<file path="config.mk">
export PLATFORM = asap7
export DESIGN_NAME = dance_judge_multi
export DESIGN_NICKNAME = d
export VERILOG_FILES = /design/src/rtl/dance_pkg.sv /design/src/rtl/dance_lane_judge.sv /design/src/rtl/dance_judge_multi.sv
export SDC_FILE = /design/constraint.sdc
export NUM_CORES = 1
export LEC_CHECK = 0
export ABC_AREA = 0
export BUFFER_PORTS_ARGS = -buffer_cell BUFx4_ASAP7_75t_R
export CAP_MARGIN = 10
export CORE_MARGIN = 1
export CORE_UTILIZATION = 35
export CORNER = TC
export DETAILED_ROUTE_END_ITERATION = 10
export PLACE_DENSITY = 0.53
export SETUP_SLACK_MARGIN = 30.0
export SYNTH_ARGS = -nofsm -noshare
export SYNTH_HDL_FRONTEND = slang
export SYNTH_SLANG_ARGS = --single-unit
</file>
<file path="constraint.sdc">
# times in ps, capacitances in fF
create_clock -name clk -period 390 [get_ports clk]
set_input_delay 39 -clock clk [delete_from_list [all_inputs] [get_ports clk]]
set_output_delay 39 -clock clk [all_outputs]
set_load 1 [all_outputs]
</file>
<file path="src/rtl/dance_pkg.sv">
// Shared types and helpers for the dance-game judging core.
package dance_pkg;

  typedef enum logic [1:0] {
    IDLE  = 2'd0,
    ARMED = 2'd1,
    JUDGE = 2'd2,
    DONE  = 2'd3
  } state_t;

  // Increment that sticks at the all-ones value of a width-bit counter.
  function automatic logic [31:0] sat_inc(input logic [31:0] value, input int unsigned width);
    logic [31:0] max_val;
    max_val = (width >= 32) ? 32'hFFFF_FFFF : ((32'd1 << width) - 32'd1);
    return (value >= max_val) ? value : value + 32'd1;
  endfunction

endpackage

</file>
<file path="src/rtl/dance_lane_judge.sv">
// One player's judging slice: press edge detect, hit mask and the
// saturating hit / miss / error-press counters.
module dance_lane_judge
  import dance_pkg::*;
#(
  parameter int NUM_LANES = 4,
  parameter int CNT_W     = 16
) (
  input  logic                 clk,
  input  logic                 rst,
  input  logic                 judge,
  input  logic                 close,
  input  logic                 load,
  input  logic [NUM_LANES-1:0] window,
  input  logic [NUM_LANES-1:0] btn,
  output logic [CNT_W-1:0]     hits,
  output logic [CNT_W-1:0]     misses,
  output logic [CNT_W-1:0]     errorpress
);

  logic [NUM_LANES-1:0] btn_q;
  logic [NUM_LANES-1:0] hit_mask;
  logic [NUM_LANES-1:0] press;
  logic [NUM_LANES-1:0] legal;
  logic [NUM_LANES-1:0] eff_mask;
  logic                 bad;

  // eff_mask folds in this cycle's legal presses so a press on the closing
  // beat still counts toward the outgoing window.
  always_comb begin
    press    = btn & ~btn_q;
    legal    = press & window & ~hit_mask;
    bad      = |(press & ~legal);
    eff_mask = hit_mask | legal;
  end

  always_ff @(posedge clk) begin
    if (rst) begin
      btn_q      <= '1;
      hit_mask   <= '0;
      hits       <= '0;
      misses     <= '0;
      errorpress <= '0;
    end else begin
      btn_q <= btn;
      if (load) begin
        hit_mask <= '0;
      end else if (judge) begin
        hit_mask <= eff_mask;
      end
      if (judge && bad) begin
        errorpress <= CNT_W'(sat_inc(32'(errorpress), CNT_W));
      end
      // eff_mask is always a subset of window, so inequality means an unhit lane.
      if (close && (window != '0)) begin
        if (eff_mask == window) begin
          hits <= CNT_W'(sat_inc(32'(hits), CNT_W));
        end else begin
          misses <= CNT_W'(sat_inc(32'(misses), CNT_W));
        end
      end
    end
  end

endmodule

</file>
<file path="src/rtl/dance_judge_multi.sv">
// Multi-player judging core: game FSM, arrow window and beat counter,
// with one dance_lane_judge slice per player.
module dance_judge_multi
  import dance_pkg::*;
#(
  parameter int          NUM_PLAYERS = 2,
  parameter int          NUM_LANES   = 4,
  parameter int          CNT_W       = 16,
  parameter int unsigned MAX_BEATS   = 64
) (
  input  logic                             clk,
  input  logic                             rst,
  input  logic                             enable,
  input  logic                             beat,
  input  logic [NUM_LANES-1:0]             target,
  input  logic [NUM_PLAYERS*NUM_LANES-1:0] btn,
  output logic [NUM_PLAYERS*CNT_W-1:0]     hits,
  output logic [NUM_PLAYERS*CNT_W-1:0]     misses,
  output logic [NUM_PLAYERS*CNT_W-1:0]     errorpress,
  output logic [1:0]                       state,
  output logic                             game_over
);

  state_t               state_q;
  logic [NUM_LANES-1:0] window;
  logic [CNT_W-1:0]     beat_cnt;
  logic                 judge;
  logic                 close;
  logic                 last_beat;
  logic                 load;

  assign judge     = enable && (state_q == JUDGE);
  assign close     = judge && beat;
  assign last_beat = (MAX_BEATS != 0) && (32'(beat_cnt) == MAX_BEATS);
  assign load      = enable && beat &&
                     ((state_q == ARMED) || ((state_q == JUDGE) && !last_beat));
  assign state     = state_q;

  always_ff @(posedge clk) begin
    if (rst) begin
      state_q   <= IDLE;
      game_over <= 1'b0;
      window    <= '0;
      beat_cnt  <= '0;
    end else begin
      case (state_q)
        IDLE: begin
          if (enable) state_q <= ARMED;
        end
        ARMED: begin
          if (!enable) begin
            state_q <= IDLE;
          end else if (beat) begin
            state_q  <= JUDGE;
            window   <= target;
            beat_cnt <= CNT_W'(1);
          end
        end
        JUDGE: begin
          // Dropping enable abandons the open window without scoring it.
          if (!enable) begin
            state_q <= IDLE;
            window  <= '0;
          end else if (beat) begin
            if (last_beat) begin
              state_q   <= DONE;
              game_over <= 1'b1;
            end else begin
              window   <= target;
              beat_cnt <= CNT_W'(sat_inc(32'(beat_cnt), CNT_W));
            end
          end
        end
        DONE: begin
          if (!enable) begin
            state_q   <= IDLE;
            game_over <= 1'b0;
          end
        end
        default: state_q <= IDLE;
      endcase
    end
  end

  for (genvar p = 0; p < NUM_PLAYERS; p++) begin : g_player
    dance_lane_judge #(
      .NUM_LANES (NUM_LANES),
      .CNT_W     (CNT_W)
    ) u_judge (
      .clk        (clk),
      .rst        (rst),
      .judge      (judge),
      .close      (close),
      .load       (load),
      .window     (window),
      .btn        (btn[p*NUM_LANES +: NUM_LANES]),
      .hits       (hits[p*CNT_W +: CNT_W]),
      .misses     (misses[p*CNT_W +: CNT_W]),
      .errorpress (errorpress[p*CNT_W +: CNT_W])
    );
  end

endmodule

</file>
==> metrics.log, run 1 <==
INFO  metric cts_root_buffer = BUFx4_ASAP7_75t_R
INFO  metric power-per-cell-area = roughly 7700 mW/mm2
INFO  metric synthesis.area = approximately 100 um2
INFO  metric synth_sequential_area_ratio = 39.49%
INFO  metric synthTopCellsByCount = DFFHQNx1_ASAP7_75t_R, INVx1_ASAP7_75t_R, OR3x1_ASAP7_75t_R
INFO  metric clk_latency = 84 ps
INFO  metric worst_slack = 46.81 ps
INFO  metric pre_cts_ws = 36.42 ps
INFO  metric worst_slew_pin_slew = 114.8 ps
INFO  metric placement.io_buffers = about 110
INFO  metric final_layout_size_suffix_gt1_share = 37.00%
INFO  metric achievable-frequency = 2914 MHz
INFO  metric finish.net_count = roughly 900
INFO  metric post_synthesis_average_cell_area = 0.1281 um2
INFO  metric whs = roughly 3.2 ps
INFO  metric die_w = 18.88 um
INFO  metric grt_start_max_net_pins = 79
INFO  metric dieArea = 356.3 um2
INFO  metric rsz_0062_raised_after_global_routing = false
INFO  metric slew_headroom = 64.12%
INFO  metric startpoint_type = register
INFO  metric ir_drop = 0.002402 V
INFO  metric max-clock-path-buffers = 2
INFO  metric post_synth_num_cell_types = 36
INFO  metric final.setup_skew = 5.753 ps
INFO  metric grt_pass1_wl = 3.274 mm
INFO  metric firstDrtPassIters = 4
INFO  metric cts_setup_buffers = 0
INFO  metric setup_viol_count_final = 0
INFO  metric post_route_wl = 2.011 mm
INFO  metric report.final.hold_viol_count = 0
INFO  metric die_y = about 19 um
INFO  metric worstHoldPathType = in -> reg
INFO  metric cp.required = 465 ps
INFO  metric cts.clk_slew.worst_paths = 15 ps
INFO  metric cap_violations = 0
INFO  metric worstSetupPathType = reg -> reg
INFO  metric first_global_vias = ~6600
INFO  metric layout.filler_cells = around 1400
INFO  metric via_count = around 7200
INFO  metric m4_wirelength_from_detailed_routing = 113 um
INFO  metric synth.ff_latch_count = about 140
INFO  metric ys_warn_count = 1
INFO  metric start_util = 35.34%
INFO  metric yosys.cell_count.top_type = DFFHQNx1_ASAP7_75t_R
INFO  metric route.detailed.vias_per_inst = 6.938
INFO  metric postLayoutCoreUtil = a little over two fifths
INFO  metric m3_length = 913 um
INFO  metric netlist.top_cell.by_area = DFFHQNx1_ASAP7_75t_R
INFO  metric syn2layout_area_growth = 20.83%
INFO  metric drt_iter0_drc = 168
INFO  metric global_route.overflow_total = 0
INFO  metric fp-row-count = 62
INFO  metric htreeDepth = 4
INFO  metric synthCells = roughly 780
INFO  metric synth_nets = 794
INFO  metric globalplace.congestion = ~0.52
INFO  metric critPathCaptureType = register
INFO  metric synth.top_cells.by_area = DFFHQNx1_ASAP7_75t_R, OR3x1_ASAP7_75t_R, OAI21x1_ASAP7_75t_R
INFO  metric period_needed = 343.2 ps
INFO  metric total_leakage_power = ~130 nW
INFO  metric detail_route.drc_violations = 0
INFO  metric critical_path_peak_fanout = 9
INFO  metric wp_data_arrival = ~420 ps
INFO  metric timing.setup.tns = 0 ps
INFO  metric route.antenna.remaining_nets = 0
INFO  metric design.core.area = roughly 280 um2
INFO  metric synth_largest_type_area_fraction = 39.49%
INFO  metric dominantRegCellSynth = DFFHQNx1_ASAP7_75t_R
INFO  metric run_status = finished, final reports clean
INFO  metric ioPinCount = 115
INFO  metric cts_sinks = 135
INFO  metric global_route_total_usage_across_every_layer = 6.929%
INFO  metric clock_buffers_created_by_tritoncts = 17
INFO  metric antenna_cells_inserted = 0
INFO  metric routedWlPerCell = between 1.5 and 2 um
INFO  metric finalMaxSlewViolations = 0
INFO  metric regToRegSetupSlack = 47 ps
INFO  metric period_share = 88.00%
INFO  metric routedLengthm2 = 932 um
INFO  metric place_hpwl = 1.471 mm
INFO  metric ys_async_sr_fraction = 0%
INFO  metric tritoncts = built
[worst paths after layout]
path | start | endpoint | cells after the start
setup / recovery | g_player[1].u_judge.errorpress[6] | g_player[1].u_judge.errorpress[7] | 7
hold / removal | rst | g_player[0].u_judge.hits[15] | 3
setup reg to reg | g_player[1].u_judge.errorpress[6] | g_player[1].u_judge.errorpress[7] | 7
hold reg to reg | g_player[0].u_judge.hits[15] | g_player[0].u_judge.hits[15] | 1
[cell families (layout without fill, tap and decap cells)]
kind of cell    count (synthesis)  after routing  share of synthesized area [%]
simple gates                  283            283                          27.25
compound gates                186            186                          21.63
xor+xnor                       20             20                          3.218
flops                         135            135                          39.49
buf+inv                       154            295                          8.410
[layout by cell type (no fill, tap or decap), types with 11 or more instances in the layout]
cell type and n:
AND2x2_ASAP7_75t_R 29, AND3x1_ASAP7_75t_R 33, AO21x1_ASAP7_75t_R 28, AOI21x1_ASAP7_75t_R 25, BUFx10_ASAP7_75t_R 19, BUFx2_ASAP7_75t_R 15
BUFx3_ASAP7_75t_R 15, BUFx4_ASAP7_75t_R 115, DFFHQNx1_ASAP7_75t_R 135, INVx1_ASAP7_75t_R 117, NAND2x1_ASAP7_75t_R 20, NOR2x1_ASAP7_75t_R 21
NOR3x1_ASAP7_75t_R 11, OA211x2_ASAP7_75t_R 39, OA21x2_ASAP7_75t_R 25, OAI21x1_ASAP7_75t_R 46, OR2x2_ASAP7_75t_R 35, OR3x1_ASAP7_75t_R 65
OR4x1_ASAP7_75t_R 35, XNOR2x2_ASAP7_75t_R 16
[worst max-delay path, stage by stage (launching register included)]
cell and delay, ps:
DFFHQNx1_ASAP7_75t_R 67, OR3x1_ASAP7_75t_R 36, OR5x1_ASAP7_75t_R 68, NOR3x1_ASAP7_75t_R 25, OR3x1_ASAP7_75t_R 48, BUFx3_ASAP7_75t_R 41, OAI21x1_ASAP7_75t_R 11, OA211x2_ASAP7_75t_R 37
[power breakdown]
part	total, W	leakage [nW]	internal (W)	switching, W
clock	0.000469	8.71	0.000294	0.000175
combinational	0.0000429	87.9	0.0000181	0.0000248
sequential	0.000415	29.6	0.000413	0.00000154
[state kept, by name, indices dropped and copies added, names as in the netlist, 2 cells and up]
| signal | flops |
|---|---|
| window | 4 |
| g_player.u_judge.hits | 32 |
| state | 2 |
| beat_cnt | 16 |
| g_player.u_judge.misses | 32 |
| g_player.u_judge.errorpress | 32 |
| g_player.u_judge.btn_q | 8 |
| g_player.u_judge.hit_mask | 8 |
[routing by layer]
metal / share of wire [%] / vias up / track usage, %
M7: 0 / - / 0
M6: 0 / 0 / 0
M5: 2.5 / 0 / 1.858
M4: 5.6 / 68 / 2.169
M3: 45 / 289 / 12.71
M2: 46 / 3919 / 17.20
M1: - / 2960 / -
[repair_timing]
item	in CTS	in global routing
setup endpoints to repair	0	1
endpoints found under the hold margin	18	2
resized for setup	0	1
hold buffers	11	2
[area by class of cell]
type,instances,area (um2),share of cell area (%)
tap,124,3.616,3.002
timing repair buffer,144,14.24,11.83
multi-input combinational,489,52.07,43.23
clock buffer,25,5.351,4.443
sequential,135,39.37,32.68
inverter,119,5.234,4.346
clock inverter,7,0.5686,0.4721
[metrics by stage]
stage	instance area, um2	std cells	total power, W
floorplan	99.68	778	0.0004600
global placement	113.4	998	0.0004692
detailed placement	113.4	998	0.0004691
CTS	120.2	1041	0.0009339
global route	120.4	1043	0.0009485
finish	120.4	1043	0.0009271
Note: power is estimated with default switching activity, not from simulation.
==> inputs of run 2 (changes only) <==
Settings changed: PLACE_DENSITY 0.53 to 0.58.
==> run 2 against run 1 <==
Against the previous run: register-to-register slack worse by 4 ps; setup slack worse by 4.0 ps; via count is 0.65% lower; first-iteration DRC count is 6.0% higher; critical path depth stayed put; clock power is 6.2% lower; critical path type unchanged.
==> metrics.log, run 2 (synthesized netlist as in run 1, its figures left out) <==
INFO  metric cell_with_the_biggest_individual_delay_on_the_critical_path = OR5x1_ASAP7_75t_R (unchanged)
INFO  metric rsz_0062_raised_after_global_routing = false (unchanged)
INFO  metric ir_drop = 0.002724 V (was 0.002402 V)
INFO  metric htreeDepth = 4 (unchanged)
INFO  metric global_route_total_usage_across_every_layer = 6.705% (was 6.929%)
INFO  metric via_count = 7189 (was 7236)
INFO  metric cts_sinks = 135 (unchanged)
INFO  metric first_global_vias = 6648 (was 6617)
INFO  metric wp_data_arrival = 420 ps (was 418 ps)
INFO  metric grt_pass1_wl = 3.170 mm (was 3.274 mm)
INFO  metric ioPinCount = 115 (unchanged)
INFO  metric dieArea = 356.3 um2 (unchanged)
INFO  metric pwr-share-seq = 46.4% (was 44.8%)
INFO  metric tritoncts = built (unchanged)
INFO  metric die_y = 18.88 um (unchanged)
INFO  metric period_share = 89.02% (was 88.00%)
INFO  metric setup_viol_count_final = 0 (unchanged)
INFO  metric finish.net_count = 917 (was 922)
INFO  metric timing.critical_path.cells = OR3x1 > OR5x1 > NOR3x1 > OR3x2 > BUFx3 > OAI21x1 > OA211x2 (was OR3x1 > OR5x1 > NOR3x1 > OR3x1 > BUFx3 > OAI21x1 > OA211x2)
INFO  metric m4_wirelength_from_detailed_routing = 99 um (was 113 um)
INFO  metric routedWlPerCell = 1.870 um (was 1.928 um)
INFO  metric cts_setup_buffers = 0 (unchanged)
INFO  metric layout.cells.most_common_list = DFFHQNx1_ASAP7_75t_R, INVx1_ASAP7_75t_R, BUFx4_ASAP7_75t_R (unchanged)
INFO  metric drt_iter0_drc = 178 (was 168)
INFO  metric worstHoldPathType = in -> reg (unchanged)
INFO  metric detail_route.drc_violations = 0 (unchanged)
INFO  metric placement.io_buffers = 114 (unchanged)
INFO  metric worst_slew_pin_slew = 290.8 ps (was 114.8 ps)
INFO  metric cp.required = 463 ps (was 465 ps)
INFO  metric power.clock.fraction = 49.0% (was 50.6%)
INFO  metric final_layout_size_suffix_gt1_share = 36.87% (was 37.00%)
INFO  metric placed_cell_area = 113.1 um2 (was 113.4 um2)
INFO  metric largestRegisters = g_player.u_judge.errorpress x32, g_player.u_judge.hits x32, g_player.u_judge.misses x32 (unchanged)
INFO  metric critPathCaptureType = register (unchanged)
INFO  metric startpoint_type = register (unchanged)
INFO  metric timing.setup.tns = 0 ps (unchanged)
INFO  metric m3_length = 905 um (was 913 um)
INFO  metric routedLengthm2 = 880 um (was 932 um)
INFO  metric period_needed = 347.2 ps (was 343.2 ps)
INFO  metric place_hpwl = 1.432 mm (was 1.471 mm)
INFO  metric cts.clk_slew.worst_paths = 15 ps (about the same)
INFO  metric finalMaxSlewViolations = 0 (unchanged)
INFO  metric cpLargestDelayFamily = simple AND/OR/NAND/NOR gates (unchanged)
INFO  metric timing.critical_path.slowest_cell_delay = 73 ps (was 68 ps)
INFO  metric comb_power_share = 4.6% (about the same)
INFO  metric net-switching-power = 0.0001883 W (was 0.0002012 W)
INFO  metric run_status = finished, final reports clean (unchanged)
INFO  metric slew_headroom = 9.123% (was 64.12%)
INFO  metric fp-row-count = 62 (unchanged)
INFO  metric worstSetupPathType = reg -> reg (unchanged)
INFO  metric clk_latency = 82 ps (was 84 ps)
INFO  metric power-per-cell-area = 7496 mW/mm2 (was 7697 mW/mm2)
INFO  metric design.core.area = 282.0 um2 (unchanged)
INFO  metric die_w = 18.88 um (unchanged)
INFO  metric cts_root_buffer = BUFx4_ASAP7_75t_R (unchanged)
INFO  metric syn2layout_area_growth = 20.05% (was 20.83%)
INFO  metric stdcell_area = 119.7 um2 (was 120.4 um2)
INFO  metric layout_commonest_cell = DFFHQNx1_ASAP7_75t_R (unchanged)
INFO  metric total_leakage_power = 124.9 nW (was 126.2 nW)
INFO  metric final.setup_skew = 5.216 ps (was 5.753 ps)
INFO  metric start_util = 35.34% (unchanged)
INFO  metric global_route.overflow_total = 0 (unchanged)
INFO  metric achievable-frequency = 2880 MHz (was 2914 MHz)
INFO  metric globalplace.congestion = 0.5350 (was 0.5168)
INFO  metric report.final.hold_viol_count = 0 (unchanged)
INFO  metric route.detailed.vias_per_inst = 6.926 (was 6.938)
INFO  metric internal_power = 0.0007085 W (was 0.0007258 W)
INFO  metric regToRegSetupSlack = 43 ps (was 47 ps)
INFO  metric cap_violations = 0 (unchanged)
INFO  metric max-clock-path-buffers = 2 (unchanged)
INFO  metric critical_path_peak_fanout = 9 (unchanged)
INFO  metric p_sw_share = 21.00% (was 21.70%)
INFO  metric route.antenna.remaining_nets = 0 (unchanged)
INFO  metric post_route_wl = 1.941 mm (was 2.011 mm)
INFO  metric firstDrtPassIters = 4 (unchanged)
INFO  metric antenna_cells_inserted = 0 (unchanged)
INFO  metric cp_num_buf_inv = 1 (unchanged)
INFO  metric grt_start_max_net_pins = 86 (was 79)
INFO  metric clock_buffers_created_by_tritoncts = 17 (unchanged)
-- run 2: area by class of cell --
cell class | count | area, um2
flip-flops and latches | 135 | 39.37
clock inverters | 3 | 0.2187
well taps | 124 | 3.616
clock buffers | 29 | 5.365
fillers | 1414 | 162.4
multi-input cells | 489 | 52.09
inverters | 119 | 5.234
repair buffers | 139 | 13.78
-- run 2: stage by stage --
| stage | setup WS, ps | total power (W) | hold slack [ps] | utilization, % | std cells |
|---|---|---|---|---|---|
| 2_1_floorplan | 59.69 | 0.0004600 | 49.67 | - | 778 |
| 3_3_place_gp | 24.14 | 0.0004681 | 52.15 | 40.11 | 995 |
| 3_5_place_dp | 16.69 | 0.0004680 | 52.84 | 40.11 | 995 |
| 4_1_cts | 32.14 | 0.0009039 | 0.3997 | 42.37 | 1036 |
| 5_1_grt | 30.13 | 0.0009195 | 0.04326 | 42.43 | 1038 |
| 6_report | 42.84 | 0.0008970 | 3.216 | 42.43 | 1038 |
-- run 2: worst min-delay path, cell delays in order --
cell and delay, ps:
BUFx4_ASAP7_75t_R 22, AND3x1_ASAP7_75t_R 15, OA21x2_ASAP7_75t_R 22
-- run 2: final timing paths --
check,endpoint,from,cells after the start
worst max register to register,g_player[1].u_judge.errorpress[6],g_player[1].u_judge.errorpress[0],7
worst max-delay path,g_player[1].u_judge.errorpress[6],g_player[1].u_judge.errorpress[0],7
worst min register to register,g_player[0].u_judge.hits[15],g_player[0].u_judge.hits[15],1
worst min-delay path,window[3],target[3],3
-- run 2: power by group through the flow --
stage | clock [W] | sequential (W) | combinational [W]
2_1_floorplan | 0 | 0.000428 | 0.0000318
3_3_place_gp | 0 | 0.000429 | 0.0000396
3_5_place_dp | 0 | 0.000429 | 0.0000395
4_1_cts | 0.000446 | 0.000416 | 0.0000414
5_1_grt | 0.000461 | 0.000415 | 0.0000439
6_report | 0.000440 | 0.000416 | 0.0000414
-- run 2: routing by layer --
layer	track usage (%)	vias up	part of all wire (%)
M7	0	-	0
M6	0	0	0
M5	2.040	0	2.8
M4	1.983	72	5.1
M3	12.58	271	47
M2	16.24	3896	45
M1	-	2950	-
-- run 2: timing repair --
action | CTS | global route
setup endpoints to repair | 7 | 12
gates cloned | 0 | 0
resized for setup | 2 | 1
hold buffers | 9 | 2
pin swaps | 0 | 0
endpoints found under the hold margin | 9 | 2
==> inputs of run 3 (changes only) <==
Settings changed: CORE_ASPECT_RATIO set to 1.5, HOLD_SLACK_MARGIN set to 2.0.
==> run 3 against run 2 <==
Against the previous run: via count shrank 0.51%; sequential share of layout area shrank 0.43 points; setup slack gained 2.5 ps; wire length grew 4.8%; flip-flop and latch count is the same; power shrank 1.6%; non-clock buffer count grew 14; final area grew 1.3%; fmax grew 0.72%.
==> metrics.log, run 3 (synthesized netlist as in run 1, its figures left out) <==
INFO  metric run_status = finished, final reports clean (unchanged)
INFO  metric worst_slack = 45.33 ps (was 42.84 ps)
INFO  metric cts_setup_buffers = 0 (unchanged)
INFO  metric wp_data_arrival = 425 ps (was 420 ps)
INFO  metric clk_latency = 86 ps (was 82 ps)
INFO  metric tritoncts = built (unchanged)
INFO  metric route.antenna.remaining_nets = 0 (unchanged)
INFO  metric pre_cts_ws = 27.16 ps (was 16.69 ps)
INFO  metric holdPathEnd = state[0] (was window[3])
INFO  metric max-clock-path-buffers = 2 (unchanged)
INFO  metric via_count = 7152 (was 7189)
INFO  metric post_route_wl = 2.034 mm (was 1.941 mm)
INFO  metric fp-row-count = 76 (was 62)
INFO  metric route.detailed.vias_per_inst = 6.622 (was 6.926)
INFO  metric routedLengthm2 = 768 um (was 880 um)
INFO  metric worstSetupPathType = reg -> reg (unchanged)
INFO  metric final_layout_size_suffix_gt1_share = 37.72% (was 36.87%)
INFO  metric critPathCaptureType = register (unchanged)
INFO  metric p_sw_share = 22.62% (was 21.00%)
INFO  metric postLayoutCoreUtil = 43.09% (was 42.43%)
INFO  metric timing.setup.tns = 0 ps (unchanged)
INFO  metric design.core.area = 281.5 um2 (was 282.0 um2)
INFO  metric startpoint_type = register (unchanged)
INFO  metric cts_sinks = 135 (unchanged)
INFO  metric gr-usage-m3 = 15.03% (was 12.58%)
INFO  metric layout.cells.most_common_list = DFFHQNx1_ASAP7_75t_R, INVx1_ASAP7_75t_R, BUFx4_ASAP7_75t_R (unchanged)
INFO  metric htreeDepth = 4 (unchanged)
INFO  metric die_y = 22.67 um (was 18.88 um)
INFO  metric internal_power = 0.0006826 W (was 0.0007085 W)
INFO  metric worstHoldPathType = in -> reg (unchanged)
INFO  metric dieArea = 357.7 um2 (was 356.3 um2)
INFO  metric achievable-frequency = 2901 MHz (was 2880 MHz)
INFO  metric syn2layout_area_growth = 21.66% (was 20.05%)
INFO  metric cp.required = 471 ps (was 463 ps)
INFO  metric comb_power_share = 5.0% (was 4.6%)
INFO  metric global_route.usage.m4 = 2.848% (was 1.983%)
INFO  metric firstDrtPassIters = 4 (unchanged)
INFO  metric layout.filler_cells = 1438 (was 1414)
INFO  metric clock_buffers_created_by_tritoncts = 17 (unchanged)
INFO  metric cts_root_buffer = BUFx4_ASAP7_75t_R (unchanged)
INFO  metric largestRegisters = g_player.u_judge.errorpress x32, g_player.u_judge.hits x32, g_player.u_judge.misses x32 (unchanged)
INFO  metric m4_wirelength_from_detailed_routing = 143 um (was 99 um)
INFO  metric worst_slew_pin_slew = 114.4 ps (was 290.8 ps)
INFO  metric placement.io_buffers = 114 (unchanged)
INFO  metric global_route_total_usage_across_every_layer = 7.105% (was 6.705%)
INFO  metric setup_viol_count_final = 0 (unchanged)
INFO  metric routedWlPerCell = 1.883 um (was 1.870 um)
INFO  metric layout_commonest_cell = DFFHQNx1_ASAP7_75t_R (unchanged)
INFO  metric report.final.hold_viol_count = 0 (unchanged)
INFO  metric total_leakage_power = 125.6 nW (was 124.9 nW)
INFO  metric pwr-share-seq = 47.1% (was 46.4%)
INFO  metric start_util = 35.42% (was 35.34%)
INFO  metric antenna_cells_inserted = 0 (unchanged)
INFO  metric ioPinCount = 115 (unchanged)
INFO  metric period_needed = 344.7 ps (was 347.2 ps)
INFO  metric hold_start = beat (was target[3])
INFO  metric globalplace.congestion = 0.5488 (was 0.5350)
INFO  metric final.setup_skew = 6.146 ps (was 5.216 ps)
INFO  metric critical_path.reg2reg.endpoint = g_player[0].u_judge.errorpress[5] (was g_player[1].u_judge.errorpress[6])
INFO  metric grt_start_max_net_pins = 86 (unchanged)
INFO  metric die_w = 15.78 um (was 18.88 um)
INFO  metric place_hpwl = 1.494 mm (was 1.432 mm)
INFO  metric net-switching-power = 0.0001996 W (was 0.0001883 W)
INFO  metric power-per-cell-area = 7275 mW/mm2 (was 7496 mW/mm2)
INFO  metric globalRoutem2Util = 14.46% (was 16.24%)
INFO  metric slew_headroom = 64.24% (was 9.123%)
INFO  metric power.clock.fraction = 47.9% (was 49.0%)
INFO  metric drt_iter0_drc = 156 (was 178)
INFO  metric rsz_0062_raised_after_global_routing = false (unchanged)
INFO  metric worst-r2r-cell-count = 7 (unchanged)
INFO  metric r2r_start = g_player[0].u_judge.errorpress[2] (was g_player[1].u_judge.errorpress[0])
INFO  metric grt_pass1_wl = 3.270 mm (was 3.170 mm)
INFO  metric regToRegSetupSlack = 45 ps (was 43 ps)
INFO  metric gr-max-usage-layer = M3 (was M2)
INFO  metric cap_violations = 0 (unchanged)
INFO  metric global_route.overflow_total = 0 (unchanged)
INFO  metric finish.net_count = 931 (was 917)
INFO  metric ir_drop = 0.003012 V (was 0.002724 V)
INFO  metric period_share = 88.38% (was 89.02%)
INFO  metric critical_path_peak_fanout = 11 (was 9)
INFO  metric finalMaxSlewViolations = 0 (unchanged)
INFO  metric m3_length = 1.062 mm (was 905 um)
INFO  metric first_global_vias = 6879 (was 6648)
INFO  metric worstHoldPathCells = 3 (unchanged)
INFO  metric detail_route.drc_violations = 0 (unchanged)
INFO  metric cts.clk_slew.worst_paths = 15 ps (about the same)
[run 3: cell count changes in the layout (fill, tap and decap cells not counted)]
cell and change:
BUFx24_ASAP7_75t_R -2, OR3x1_ASAP7_75t_R +1, BUFx10_ASAP7_75t_R +5, INVx5_ASAP7_75t_R +3
BUFx2_ASAP7_75t_R +12, INVx6_ASAP7_75t_R +1, BUFx4f_ASAP7_75t_R -5, OR3x2_ASAP7_75t_R -1
BUFx3_ASAP7_75t_R +1, BUFx6f_ASAP7_75t_R -1
[run 3: worst max-delay path by stage]
stage / start / endpoint / cells past startpoint
floorplan: beat_cnt[0] / beat_cnt[14] / 7
global route: g_player[0].u_judge.errorpress[0] / g_player[0].u_judge.errorpress[5] / 7
global placement: window[3] / g_player[1].u_judge.misses[4] / 6
CTS: window[3] / g_player[1].u_judge.misses[1] / 7
finish: g_player[0].u_judge.errorpress[2] / g_player[0].u_judge.errorpress[5] / 7
detailed placement: window[3] / g_player[1].u_judge.misses[4] / 6
[run 3: cell type report]
class	count	area, um2	share of cell area, %
Clock inverter	7	0.6415	0.5290
Multi-Input combinational cell	489	52.08	42.94
Clock buffer	25	4.651	3.835
Sequential cell	135	39.37	32.46
Tap cell	152	4.432	3.655
Inverter	119	5.234	4.316
Timing Repair Buffer	153	14.87	12.26
[run 3: stage by stage]
stage / hold slack (ps) / instances / instance area [um2] / power (W)
3_3_place_gp: 52.04 / 1024 / 114.1 / 0.0004687
2_1_floorplan: 49.67 / 778 / 99.68 / 0.0004600
4_1_cts: 8.797 / 1080 / 121.3 / 0.0008908
3_5_place_dp: 52.25 / 1024 / 114.1 / 0.0004687
6_report: 13.33 / 1080 / 121.3 / 0.0008823
5_1_grt: 6.458 / 1080 / 121.3 / 0.0009059
[run 3: worst max-delay path, cell delays in order (launching register included)]
cell,delay (ps)
DFFHQNx1_ASAP7_75t_R,64
OR4x1_ASAP7_75t_R,59
OR3x1_ASAP7_75t_R,58
NOR2x1_ASAP7_75t_R,25
OR3x1_ASAP7_75t_R,43
BUFx3_ASAP7_75t_R,40
OAI21x1_ASAP7_75t_R,12
OA211x2_ASAP7_75t_R,37
[run 3: routing by layer]
metal	vias to the layer above	part of all wire [%]
M3	259	52
M4	63	7.0
M5	0	2.9
M1	2978	-
M7	-	0
M6	0	0
M2	3852	38
[run 3: repair_timing]
item                                    4_1_cts  5_1_grt
hold endpoints to repair                     15        0
gates cloned                                  0        0
hold buffers                                 24        0
endpoints found under the setup margin        1        1
resized for setup                             1        1
[run 3: power by group through the flow]
stage          clock network (W)  logic (W)  registers, W
2_1_floorplan                  0  0.0000318      0.000428
6_report                0.000423  0.0000441      0.000415
3_3_place_gp                   0  0.0000404      0.000428
4_1_cts                 0.000431  0.0000446      0.000415
3_5_place_dp                   0  0.0000403      0.000428
5_1_grt                 0.000445  0.0000468      0.000414
